### config.mk
export PLATFORM = ihp-sg13g2
export DESIGN_NAME = recip_norm_arbiter
export DESIGN_NICKNAME = d
export VERILOG_FILES = /design/src/rtl/recip_norm_arbiter.sv
export SDC_FILE = /design/constraint.sdc
export NUM_CORES = 1
export LEC_CHECK = 0
export ABC_AREA = 1
export BUFFER_PORTS_ARGS = -buffer_cell sg13g2_buf_2
export CORE_UTILIZATION = 34
export CTS_CLUSTER_SIZE = 4
export DETAILED_ROUTE_END_ITERATION = 7
export PLACE_DENSITY = 0.61
export SKIP_CTS_REPAIR_TIMING = 1
export SLEW_MARGIN = 25
export SYNTH_ARGS = -nofsm -noshare
export SYNTH_HDL_FRONTEND = slang
export SYNTH_SLANG_ARGS = --single-unit
### constraint.sdc
create_clock -name i_clk -period 2.7 [get_ports i_clk]
set_clock_uncertainty 0.1 [all_clocks]
set_input_delay 0.135 -clock i_clk [delete_from_list [all_inputs] [get_ports i_clk]]
set_output_delay 0.135 -clock i_clk [all_outputs]
set_load 0.02 [all_outputs]
### src/rtl/recip_norm_arbiter.sv
// Two-requester round-robin front end sharing one sign/magnitude + LZC normaliser.
// Optional macro RECIP_NORM_STATS_EN adds saturating acceptance/zero-result counters.
module recip_norm_arbiter #(
  parameter int WIDTH = 24,
  parameter int SHW   = 5
) (
  input  logic             i_clk,
  input  logic             i_reset_n,
  input  logic             i_req0_valid,
  input  logic [WIDTH-1:0] i_req0_data,
  output logic             o_req0_ready,
  input  logic             i_req1_valid,
  input  logic [WIDTH-1:0] i_req1_data,
  output logic             o_req1_ready,
  output logic             o_valid,
  input  logic             i_out_ready,
  output logic [WIDTH-1:0] o_mant,
  output logic [SHW-1:0]   o_shift,
  output logic             o_sign,
  output logic             o_zero,
`ifdef RECIP_NORM_STATS_EN
  output logic [15:0]      o_cnt0,
  output logic [15:0]      o_cnt1,
  output logic [15:0]      o_cnt_zero,
`endif
  output logic             o_id
);

`ifndef OPENLANE
  if (WIDTH != 24) begin : g_width_check
    $error("recip_norm_arbiter: WIDTH must be 24 to match the lzc");
  end
`endif

  // Handshake: a transfer happens on a rising edge where valid and ready are both high.
  // Ready may depend on valid; valid must never depend on ready.

  logic             s1_valid_q;
  logic [WIDTH-1:0] s1_abs_q;
  logic             s1_sign_q;
  logic             s1_id_q;
  logic             last_grant_q, last_grant_d;
  logic             out_valid_q;
  logic [WIDTH-1:0] out_mant_q;
  logic [SHW-1:0]   out_shift_q;
  logic             out_sign_q;
  logic             out_zero_q;
  logic             out_id_q;

  logic             adv2, load1;
  logic             any_grant, grant_id;
  logic [WIDTH-1:0] data_sel, abs_d;
  logic             sign_d;
  logic [SHW-1:0]   lzc_cnt;
  logic [WIDTH-1:0] mant_d;
  logic             zero_d;

  assign adv2  = !out_valid_q || i_out_ready;
  assign load1 = !s1_valid_q || adv2;

  // Contention goes to whichever requester did not win last.
  always_comb begin
    any_grant    = 1'b0;
    grant_id     = 1'b0;
    last_grant_d = last_grant_q;
    if (load1) begin
      if (i_req0_valid && i_req1_valid) begin
        any_grant = 1'b1;
        grant_id  = ~last_grant_q;
      end else if (i_req0_valid) begin
        any_grant = 1'b1;
        grant_id  = 1'b0;
      end else if (i_req1_valid) begin
        any_grant = 1'b1;
        grant_id  = 1'b1;
      end
    end
    if (any_grant) last_grant_d = grant_id;
  end

  assign o_req0_ready = any_grant && !grant_id;
  assign o_req1_ready = any_grant && grant_id;

  assign data_sel = grant_id ? i_req1_data : i_req0_data;
  assign sign_d   = data_sel[WIDTH-1];
  // Most-negative input wraps back to itself, read as unsigned 2^23.
  assign abs_d    = sign_d ? (~data_sel + {{(WIDTH-1){1'b0}}, 1'b1}) : data_sel;

  // Highest set bit wins because later iterations overwrite earlier ones.
  always_comb begin
    lzc_cnt = SHW'(WIDTH);
    for (int i = 0; i < WIDTH; i++) begin
      if (s1_abs_q[i]) lzc_cnt = SHW'(WIDTH - 1 - i);
    end
  end

  assign mant_d = s1_abs_q << lzc_cnt;
  assign zero_d = (s1_abs_q == '0);

  always_ff @(posedge i_clk or negedge i_reset_n) begin
    if (!i_reset_n) begin
      last_grant_q <= 1'b1;
      s1_valid_q   <= 1'b0;
      s1_abs_q     <= '0;
      s1_sign_q    <= 1'b0;
      s1_id_q      <= 1'b0;
    end else begin
      last_grant_q <= last_grant_d;
      if (load1) begin
        s1_valid_q <= any_grant;
        if (any_grant) begin
          s1_abs_q  <= abs_d;
          s1_sign_q <= sign_d;
          s1_id_q   <= grant_id;
        end
      end
    end
  end

  always_ff @(posedge i_clk or negedge i_reset_n) begin
    if (!i_reset_n) begin
      out_valid_q <= 1'b0;
      out_mant_q  <= '0;
      out_shift_q <= '0;
      out_sign_q  <= 1'b0;
      out_zero_q  <= 1'b0;
      out_id_q    <= 1'b0;
    end else if (adv2) begin
      out_valid_q <= s1_valid_q;
      if (s1_valid_q) begin
        out_mant_q  <= mant_d;
        out_shift_q <= lzc_cnt;
        out_sign_q  <= s1_sign_q;
        out_zero_q  <= zero_d;
        out_id_q    <= s1_id_q;
      end
    end
  end

  assign o_valid = out_valid_q;
  assign o_mant  = out_mant_q;
  assign o_shift = out_shift_q;
  assign o_sign  = out_sign_q;
  assign o_zero  = out_zero_q;
  assign o_id    = out_id_q;

`ifdef RECIP_NORM_STATS_EN
  logic [15:0] cnt0_q, cnt1_q, cnt_zero_q;

  always_ff @(posedge i_clk or negedge i_reset_n) begin
    if (!i_reset_n) begin
      cnt0_q     <= '0;
      cnt1_q     <= '0;
      cnt_zero_q <= '0;
    end else begin
      if (i_req0_valid && o_req0_ready && cnt0_q != 16'hFFFF) cnt0_q <= cnt0_q + 16'd1;
      if (i_req1_valid && o_req1_ready && cnt1_q != 16'hFFFF) cnt1_q <= cnt1_q + 16'd1;
      if (out_valid_q && i_out_ready && out_zero_q && cnt_zero_q != 16'hFFFF)
        cnt_zero_q <= cnt_zero_q + 16'd1;
    end
  end

  assign o_cnt0     = cnt0_q;
  assign o_cnt1     = cnt1_q;
  assign o_cnt_zero = cnt_zero_q;
`endif

endmodule

==> impl_metrics.toml, run 1 <==
[outcome]
status = "finished with violations"
violations = "fanout limit"

[place]
place_hpwl_um = 13900
place_ws_ns = 0.00298
numPortBuffers = 87
gp_congestion = 0.546
dpl-instance-area_mm2 = 0.00864
dpl.cell_count = 723

[worst_setup_path]
cp_max_fo = 7
critical_path_arrival_ns = 2.62
critical_path_class = "reg2reg"
cp.required_ns = 2.79
cp_slowest_stage_delay_ns = 0.19
cp_slowest_cell = "dfrbpq_2"
cpMostUsedCell = "nand2_2"
cp_cell_sequence = "inv_2 -> a21oi_2 -> nand2_2 -> buf_8 -> nand2_2 -> o21ai_1 -> nor2_2 -> nand2_2 -> nor2b_2 -> nand3_1 -> nor2b_2 -> nand2_2 -> nor2b_2 -> nand3_1 -> nand2b_2 -> nor3_2 -> nand4_1 -> buf_2 -> nor3_2 -> nand4_1 -> nor3_1 -> a21o_1"
start_kind = "flop"
cp-end-kind = "flop"

[route]
routed-wl-metal3_um = 8480
drtPass1Iterations = 4
drt_iter0_markers = 188
drt-total-wl_um = 17200
ant_nets = 0
drt-metal2-wl_um = 8300
route.metal4.wl_um = 402
vias = 4344
post-route-drc-count = 0
wl_per_cell_um = 22.6
via_per_inst = 5.72

[sta]
finalHoldViolCount = 0
tightestPinTransition_ns = 0.302
layout_setup_ws_ns = 0.162
fanout_violations = 1
grt_setup_unrepaired = "true"
finalCritPeriodShare = 0.940
setup_violations = 0
drv_slew = 0
slew_headroom = 0.879
tns_ns = 0
max_freq_ghz = 0.394
min_period_ns = 2.54
whs_ns = 0.0484

[power]
p_per_area_mw_per_mm2 = 474
power_mw = 4.57
power_leakage_nw = 835
vdd_drop_max_uv = 8780

[flow_run]
max_cap_violations = 0

[grt]
grt_pass1_wl_um = 27600
grt-ovfl-total = 0
antenna_found_initial = 0
grt_max_degree = 17
grt_use_total = 0.0685
grt_pass1_vias = 4563

[logic_synthesis]
syn_inst = 616
syn_nets = 669
synth_area_leader_cell = "dfrbpq_1"
synth_top_area_share = 0.384
synth_warnings = 1
ys_seq_area_frac = 0.384
ys_ff_latch = 61
syn_area_mm2 = 0.00779
avgSynthCellArea_um2 = 12.6
ys_types = 29
synth.area.top_cells = "dfrbpq_1, nand3_1, nand2_1, o21ai_1, nor2_1"

[clock_tree]
cts_inserted_buffers = 17
clockBufferDepth = 2
htreeDepth = 4
clk_transition_reported_paths_ns = 0.03
clkSinkCount = 61
cts_tree = "built"
clk_latency_ns = 0.30
clock_tree.root_cell = "buf_8"

[layout]
layout_commonest_cell = "nand2_1"
area_growth_pct = 23.7
layout_common_cells = "nand2_1, nand3_1, buf_2"
stdcell_area_mm2 = 0.00964
nets = 812
fillers = 1427
antenna_cells = 0
drive_gt1_frac = 0.174
post-route-util = 0.434
final_cells = 760

[die]
die_area_mm2 = 0.0347
dieWidth_um = 186
initial_core_util = 0.350
ios = 88
die_y_um = 186
core-area_mm2 = 0.0222
well_tap_count = 0
row_count = 39

[worst_hold_path]
hold_class = "in2reg"
state kept, by name, indices dropped and copies added, names as in the netlist:
signal	flops
o_mant	24
s1_abs_q	24
o_shift	5
last_grant_q	1
o_id	1
o_sign	1
o_valid	1
o_zero	1
s1_id_q	1
s1_sign_q	1
s1_valid_q	1
path summary, 6_finish.rpt:
check / from / to / slack, ns / cells past startpoint
worst min register to register: o_sign$_DFFE_PN0P_ / o_sign$_DFFE_PN0P_ / 0.20 / 2
min in group asynchronous: i_reset_n / o_mant[22]$_DFFE_PN0P_ / 0.36 / 2
worst max register to register: last_grant_q$_DFFE_PN1P_ / s1_abs_q[23]$_DFFE_PN0P_ / 0.16 / 22
worst max-delay path: last_grant_q$_DFFE_PN1P_ / s1_abs_q[23]$_DFFE_PN0P_ / 0.16 / 22
max in group asynchronous: i_reset_n / last_grant_q$_DFFE_PN1P_ / 1.61 / 4
worst min-delay path: i_req1_valid / s1_sign_q$_DFFE_PN0P_ / 0.05 / 4
per-layer routing:
layer	share of wire	up-vias	global-route usage
Metal2	0.48	1925	0.156
Metal1	-	2357	-
Metal4	0.023	0	0
Metal5	0	-	0
Metal3	0.49	62	0.121
kinds of logic (layout without fill, tap and decap cells):
| family | count (synthesis) | after routing | share of synthesized area |
|---|---|---|---|
| mux | 2 | 2 | 0.00466 |
| buf+inv | 87 | 231 | 0.0802 |
| flops | 61 | 61 | 0.384 |
| simple gates | 348 | 348 | 0.376 |
| xor+xnor | 20 | 20 | 0.0373 |
| compound gates | 98 | 98 | 0.118 |
synthesized netlist by cell type:
cell	number
nand3b_1	7
buf_1	25
xor2_1	6
xnor2_1	14
nor2b_2	3
inv_1	54
buf_8	5
nand2b_1	27
nor4_1	4
a22oi_1	4
nand4_1	2
nand2_1	122
o21ai_1	53
nand2b_2	1
nand2_2	3
a21oi_1	34
nor2_2	1
mux2_1	2
inv_4	2
buf_2	1
nor2_1	48
dfrbpq_1	61
nor3_2	2
and2_1	4
and3_1	1
a21o_1	7
nor3_1	3
nand3_1	105
nor2b_1	15
worst max-delay path, delay by kind of cell (launching register included):
| kind | cells | cell delay [ns] |
|---|---|---|
| AOI/OAI and AO/OA | 3 | 0.26 |
| buffers and inverters | 3 | 0.26 |
| DFF | 1 | 0.19 |
| and+or+nand+nor | 16 | 1.63 |
power breakdown:
group | total [mW] | switching [mW] | internal [mW]
combinational | 1.55 | 0.970 | 0.577
sequential | 1.78 | 0.126 | 1.65
clock | 1.24 | 0.350 | 0.889
total | 4.57 | 1.45 | 3.12
cell type report:
| cell class | count | area [µm²] | area share |
|---|---|---|---|
| repair buffers | 155 | 1350 | 0.140 |
| multi-input cells | 468 | 4210 | 0.437 |
| clock buffers | 17 | 749 | 0.0778 |
| clock inverters | 3 | 16.3 | 0.00169 |
| flip-flops and latches | 61 | 2990 | 0.310 |
| inverters | 56 | 318 | 0.0330 |
No activity file was read; power rests on OpenSTA's default activity.
==> run 2, diff against run 1 <==
--- a/config.mk
+++ b/config.mk
@@ -5,14 +5,14 @@
 export SDC_FILE = /design/constraint.sdc
 export NUM_CORES = 1
 export LEC_CHECK = 0
-export ABC_AREA = 1
 export BUFFER_PORTS_ARGS = -buffer_cell sg13g2_buf_2
 export CORE_UTILIZATION = 34
 export CTS_CLUSTER_SIZE = 4
 export DETAILED_ROUTE_END_ITERATION = 7
-export PLACE_DENSITY = 0.61
+export MAX_ROUTING_LAYER = Metal4
+export PLACE_DENSITY = 0.6
 export SKIP_CTS_REPAIR_TIMING = 1
-export SLEW_MARGIN = 25
+export SLEW_MARGIN = 20
 export SYNTH_ARGS = -nofsm -noshare
 export SYNTH_HDL_FRONTEND = slang
 export SYNTH_SLANG_ARGS = --single-unit
==> impl_metrics.toml, run 2 <==
[place]
gp_congestion = 0.698
dpl-instance-area_mm2 = 0.00944
numPortBuffers = 87
place_hpwl_um = 15700

[power]
switching_share = 0.299
power_leakage_nw = 1020
pwr-share-comb = 0.354
p_per_area_mw_per_mm2 = 442
power_switching_mw = 1.36
vdd_drop_max_uv = 9320
clkPwrFrac = 0.269
intPower_mw = 3.18
p_seq_frac = 0.377

[sta]
fanout_violations = 1
max_freq_ghz = 0.420
drv_slew = 0
finalHoldViolCount = 0
grt_setup_unrepaired = "false"
whs_ns = 0.0277
tightestPinTransition_ns = 0.630
tns_ns = 0
min_period_ns = 2.38
slew_headroom = 0.749
setup_violations = 0
finalCritPeriodShare = 0.881

[layout]
stdcell_area_mm2 = 0.0103
nets = 756
layout_common_cells = "buf_2, buf_1, dfrbpq_1"
seqCellArea_mm2 = 0.00299
fillers = 1623
antenna_cells = 0
multi_input_area_mm2 = 0.00503
post-route-util = 0.401
layout_commonest_cell = "buf_2"
drive_gt1_frac = 0.163
area_growth_pct = 15.5

[grt]
grt_pass1_wl_um = 30900
grt_max_degree = 17
top_usage_layer = "Metal2"
antenna_found_initial = 0
grt_pass1_vias = 4919
grt_use_total = 0.0938
grt_util_metal2 = 0.154
use_metal4 = 0.00115
grt-ovfl-total = 0
grt_use_metal3 = 0.119

[logic_synthesis]
synth_top_area_share = 0.336
synth.area.top_cells = "dfrbpq_1, mux2_1, o21ai_1, nand2_1, mux4_1"
synth_most_common_cell = "dfrbpq_1"
synth_area_leader_cell = "dfrbpq_1"
syn_area_mm2 = 0.00889
synth_warnings = 1
synthFlopType = "dfrbpq_1"
ys_types = 37
syn_inst = 588
ys_seq_area_frac = 0.336
synth_common_cells = "dfrbpq_1, o21ai_1, nand2_1"
avgSynthCellArea_um2 = 15.1
ys_ff_latch = 61
syn_nets = 641

[die]
initial_core_util = 0.347
well_tap_count = 0
die_area_mm2 = 0.0387
ios = 88
core-area_mm2 = 0.0256
die_y_um = 197
row_count = 42
dieWidth_um = 197

[route]
drtPass1Iterations = 5
drt_iter0_markers = 238
post-route-drc-count = 0
drt-metal2-wl_um = 8740
ant_nets = 0
drt-total-wl_um = 19300
wl_per_cell_um = 27.4
vias = 4695
routed-wl-metal3_um = 9800
via_per_inst = 6.67
route.metal4.wl_um = 748

[worst_setup_path]
cp-end-kind = "flop"
critical_path_class = "reg2reg"
cp.required_ns = 2.76
rr_worst_depth = 12
critical_path_arrival_ns = 2.44
r2r_end = "o_mant[19]$_DFFE_PN0P_"
rrSetupSlack_ns = 0.32
cp-endpoint = "o_mant[19]$_DFFE_PN0P_"
rr_startpoint = "s1_abs_q[5]$_DFFE_PN0P_"
cp_max_fo = 8
crit_start = "s1_abs_q[5]$_DFFE_PN0P_"
start_kind = "flop"

[clock_tree]
cts_inserted_buffers = 17
clkSinkCount = 61
clock_tree.root_cell = "buf_8"
clockBufferDepth = 2
htreeDepth = 4
cts_tree = "built"
clk_latency_ns = 0.29
clk_transition_reported_paths_ns = 0.03

[outcome]
violations = "fanout limit"
status = "finished with violations"

[flow_run]
max_cap_violations = 0

[worst_hold_path]
hold_class = "in2reg"
## run 2: changes by cell type after synthesis, moves of 12 or more
cell	change
nand2_1	-66
buf_2	+16
nand2b_1	-18
a221oi_1	+17
nand3_1	-96
nor2b_1	-12
or2_1	+13
a22oi_1	+14
inv_1	-30
and2_1	+15
mux2_1	+50
nor4_1	+12
## run 2: power groups by stage
| stage | registers [mW] | logic [mW] | clock network, mW |
|---|---|---|---|
| floorplan | 1.74 | 1.20 | 0 |
| global placement | 1.72 | 1.59 | 0 |
| detailed placement | 1.73 | 1.60 | 0 |
| CTS | 1.72 | 1.60 | 1.24 |
| global route | 1.74 | 1.76 | 1.28 |
| finish | 1.71 | 1.61 | 1.22 |
## run 2: cell families (layout without fill, tap and decap cells)
family / count (synthesis) / count (layout) / share of synthesized area
muxes: 63 / 63 / 0.149
buffers and inverters: 87 / 203 / 0.0982
DFF: 61 / 61 / 0.336
AOI/OAI and AO/OA: 146 / 146 / 0.170
xor gates and xnor gates: 25 / 25 / 0.0408
and+or+nand+nor: 206 / 206 / 0.206
## run 2: per-layer routing
layer   vias up  part of all wire
Metal2     2197              0.45
Metal5        -                 0
Metal4        0             0.039
Metal3      134              0.51
Metal1     2364                 -
## run 2: worst min-delay path by stage
stage	from	to	slack, ns	depth (start not counted)
final	i_req1_valid	last_grant_q$_DFFE_PN1P_	0.03	3
after floorplan	i_reset_n	last_grant_q$_DFFE_PN1P_	0.13	0
after CTS	i_reset_n	s1_abs_q[4]$_DFFE_PN0P_	-0.04	1
after global routing	i_req1_valid	last_grant_q$_DFFE_PN1P_	0.02	3
after global placement	o_shift[2]$_DFFE_PN0P_	o_shift[2]$_DFFE_PN0P_	0.17	2
after detailed placement	o_mant[5]$_DFFE_PN0P_	o_mant[5]$_DFFE_PN0P_	0.17	2
## run 2: critical path, cell delays in order (launching register included)
cell and delay, ns:
dfrbpq_1 0.21, buf_1 0.17, nand2b_1 0.11, a21oi_1 0.06, nor3_1 0.19, a221oi_1 0.21
nor2_1 0.22, buf_1 0.18, buf_2 0.17, mux2_1 0.24, a221oi_1 0.19, or3_1 0.13
nand3_1 0.08
## run 2: final cells by class
type | count | area share
flip-flops and latches | 61 | 0.291
clock buffers | 17 | 0.0730
multi-input cells | 440 | 0.490
clock inverters | 3 | 0.00159
repair buffers | 157 | 0.130
inverters | 26 | 0.0145
## run 2: per-stage QoR
step	cells	total power, mW	setup slack (ns)
after global routing	704	4.78	0.165
after detailed placement	680	3.32	0.358
after floorplan	588	2.94	0.896
after CTS	700	4.56	0.339
final	704	4.54	0.321
after global placement	680	3.31	0.523
==> run 3, diff against run 2 <==
--- a/config.mk
+++ b/config.mk
@@ -5,12 +5,13 @@
 export SDC_FILE = /design/constraint.sdc
 export NUM_CORES = 1
 export LEC_CHECK = 0
+export ABC_AREA = 1
 export BUFFER_PORTS_ARGS = -buffer_cell sg13g2_buf_2
 export CORE_UTILIZATION = 34
 export CTS_CLUSTER_SIZE = 4
 export DETAILED_ROUTE_END_ITERATION = 7
 export MAX_ROUTING_LAYER = Metal4
-export PLACE_DENSITY = 0.6
+export PLACE_DENSITY = 0.56
 export SKIP_CTS_REPAIR_TIMING = 1
 export SLEW_MARGIN = 20
 export SYNTH_ARGS = -nofsm -noshare
==> impl_metrics.toml, run 3 (synthesis gave the netlist of run 1 again) <==
[layout]
layout_common_cells = "nand2_1, nand3_1, buf_2"
layout_commonest_cell = "nand2_1"
fillers = 1435
nets = 814
antenna_cells = 0
area_growth_pct = 23.5
multi_input_area_mm2 = 0.00419
drive_gt1_frac = 0.165
final_cells = 762
post-route-util = 0.433
seqCellArea_mm2 = 0.00299

[die]
core-area_mm2 = 0.0222
row_count = 39
die_area_mm2 = 0.0347
well_tap_count = 0
ios = 88
initial_core_util = 0.350
die_y_um = 186
dieWidth_um = 186

[worst_setup_path]
cp.required_ns = 2.77
critical_path_class = "reg2reg"
rr_worst_depth = 22
cp-end-kind = "flop"
critical_path_arrival_ns = 2.62
start_kind = "flop"
cp_max_fo = 4

[sta]
max_freq_ghz = 0.393
finalCritPeriodShare = 0.943
tns_ns = 0
tightestPinTransition_ns = 0.314
fanout_violations = 1
setup_violations = 0
min_period_ns = 2.55
drv_slew = 0
layout_setup_ws_ns = 0.154
finalHoldViolCount = 0
grt_setup_unrepaired = "true"
slew_headroom = 0.875

[power]
pwr-share-comb = 0.340
power_mw = 4.55
clkPwrFrac = 0.270
switching_share = 0.313
p_per_area_mw_per_mm2 = 473
power_switching_mw = 1.43
vdd_drop_max_uv = 7970
p_seq_frac = 0.389
power_leakage_nw = 836
intPower_mw = 3.12

[clock_tree]
cts_inserted_buffers = 17
cts_tree = "built"
clk_transition_reported_paths_ns = 0.03
clk_latency_ns = 0.29
htreeDepth = 4
clockBufferDepth = 2
clkSinkCount = 61
clock_tree.root_cell = "buf_8"

[route]
drtPass1Iterations = 4
vias = 4415
post-route-drc-count = 0
via_per_inst = 5.79
drt-total-wl_um = 17100
wl_per_cell_um = 22.5
ant_nets = 0
drt_iter0_markers = 188

[place]
gp_congestion = 0.658
numPortBuffers = 87
place_hpwl_um = 13900
place_ws_ns = 0.0452
dpl.cell_count = 727

[grt]
grt_max_degree = 17
antenna_found_initial = 0
grt_pass1_wl_um = 27700
grt_use_total = 0.0937
grt_pass1_vias = 4682
grt-ovfl-total = 0

[outcome]
status = "finished with violations"
violations = "fanout limit"

[flow_run]
max_cap_violations = 0

[worst_hold_path]
hold_class = "in2reg"
min_path_cells = 4
run 3: cell count changes in the layout (fill, tap and decap cells not counted), moves of 12 or more:
cell	change
nor4_1	-12
a221oi_1	-17
a22oi_1	-14
mux2_1	-50
nand3_1	+96
nor2b_1	+12
or2_1	-13
and2_1	-15
nand2b_1	+18
nand2_1	+65
inv_1	+30
run 3: cell type report:
| type | instances | area share |
|---|---|---|
| clock buffers | 17 | 0.0779 |
| flip-flops and latches | 61 | 0.311 |
| clock inverters | 3 | 0.00170 |
| inverters | 56 | 0.0328 |
| multi-input cells | 468 | 0.436 |
| repair buffers | 157 | 0.141 |
run 3: critical path, cell delays in order (launching register included):
cell and delay (ns):
dfrbpq_1 0.19, inv_1 0.04, a21oi_2 0.08, nand2_2 0.12
buf_2 0.11, nand2_1 0.04, o21ai_1 0.07, nor2_2 0.08
nand2_2 0.06, nor2b_2 0.06, nand3_1 0.13, nor2b_2 0.09
nand2_2 0.06, nor2b_2 0.07, nand3_1 0.09, nand2b_2 0.14
nor3_2 0.13, nand4_1 0.11, buf_2 0.11, nor3_2 0.13
nand4_1 0.18, nor3_1 0.14, a21o_1 0.09
run 3: metal layers:
metal   vias to the layer above  global-route usage  wire, µm
Metal1                     2360                   -         -
Metal2                     1979               0.152      8160
Metal3                       76               0.122      8520
Metal4                        0                   0       449
Metal5                        -                   -         0
run 3: worst paths after layout:
path	end	slack, ns	start
max	s1_abs_q[23]$_DFFE_PN0P_	0.15	last_grant_q$_DFFE_PN1P_
min	s1_sign_q$_DFFE_PN0P_	0.04	i_req1_valid
max reg2reg	s1_abs_q[23]$_DFFE_PN0P_	0.15	last_grant_q$_DFFE_PN1P_
min reg2reg	o_mant[4]$_DFFE_PN0P_	0.19	o_mant[4]$_DFFE_PN0P_
max in group asynchronous	s1_abs_q[11]$_DFFE_PN0P_	1.61	i_reset_n
min in group asynchronous	o_mant[13]$_DFFE_PN0P_	0.34	i_reset_n
run 3: power groups by stage:
| stage | Clock [mW] | Combinational [mW] | Sequential [mW] |
|---|---|---|---|
| floorplan | 0 | 0.958 | 1.87 |
| global placement | 0 | 1.52 | 1.78 |
| detailed placement | 0 | 1.54 | 1.79 |
| CTS | 1.26 | 1.54 | 1.78 |
| global route | 1.30 | 1.75 | 1.81 |
| finish | 1.23 | 1.55 | 1.77 |
run 3: per-stage QoR:
stage	hold WS, ns	instance area, µm²
2_1_floorplan	0.132	7790
3_3_place_gp	0.179	8700
3_5_place_dp	0.190	8700
4_1_cts	-0.0523	9470
5_1_grt	0.0527	9610
6_report	0.0404	9610
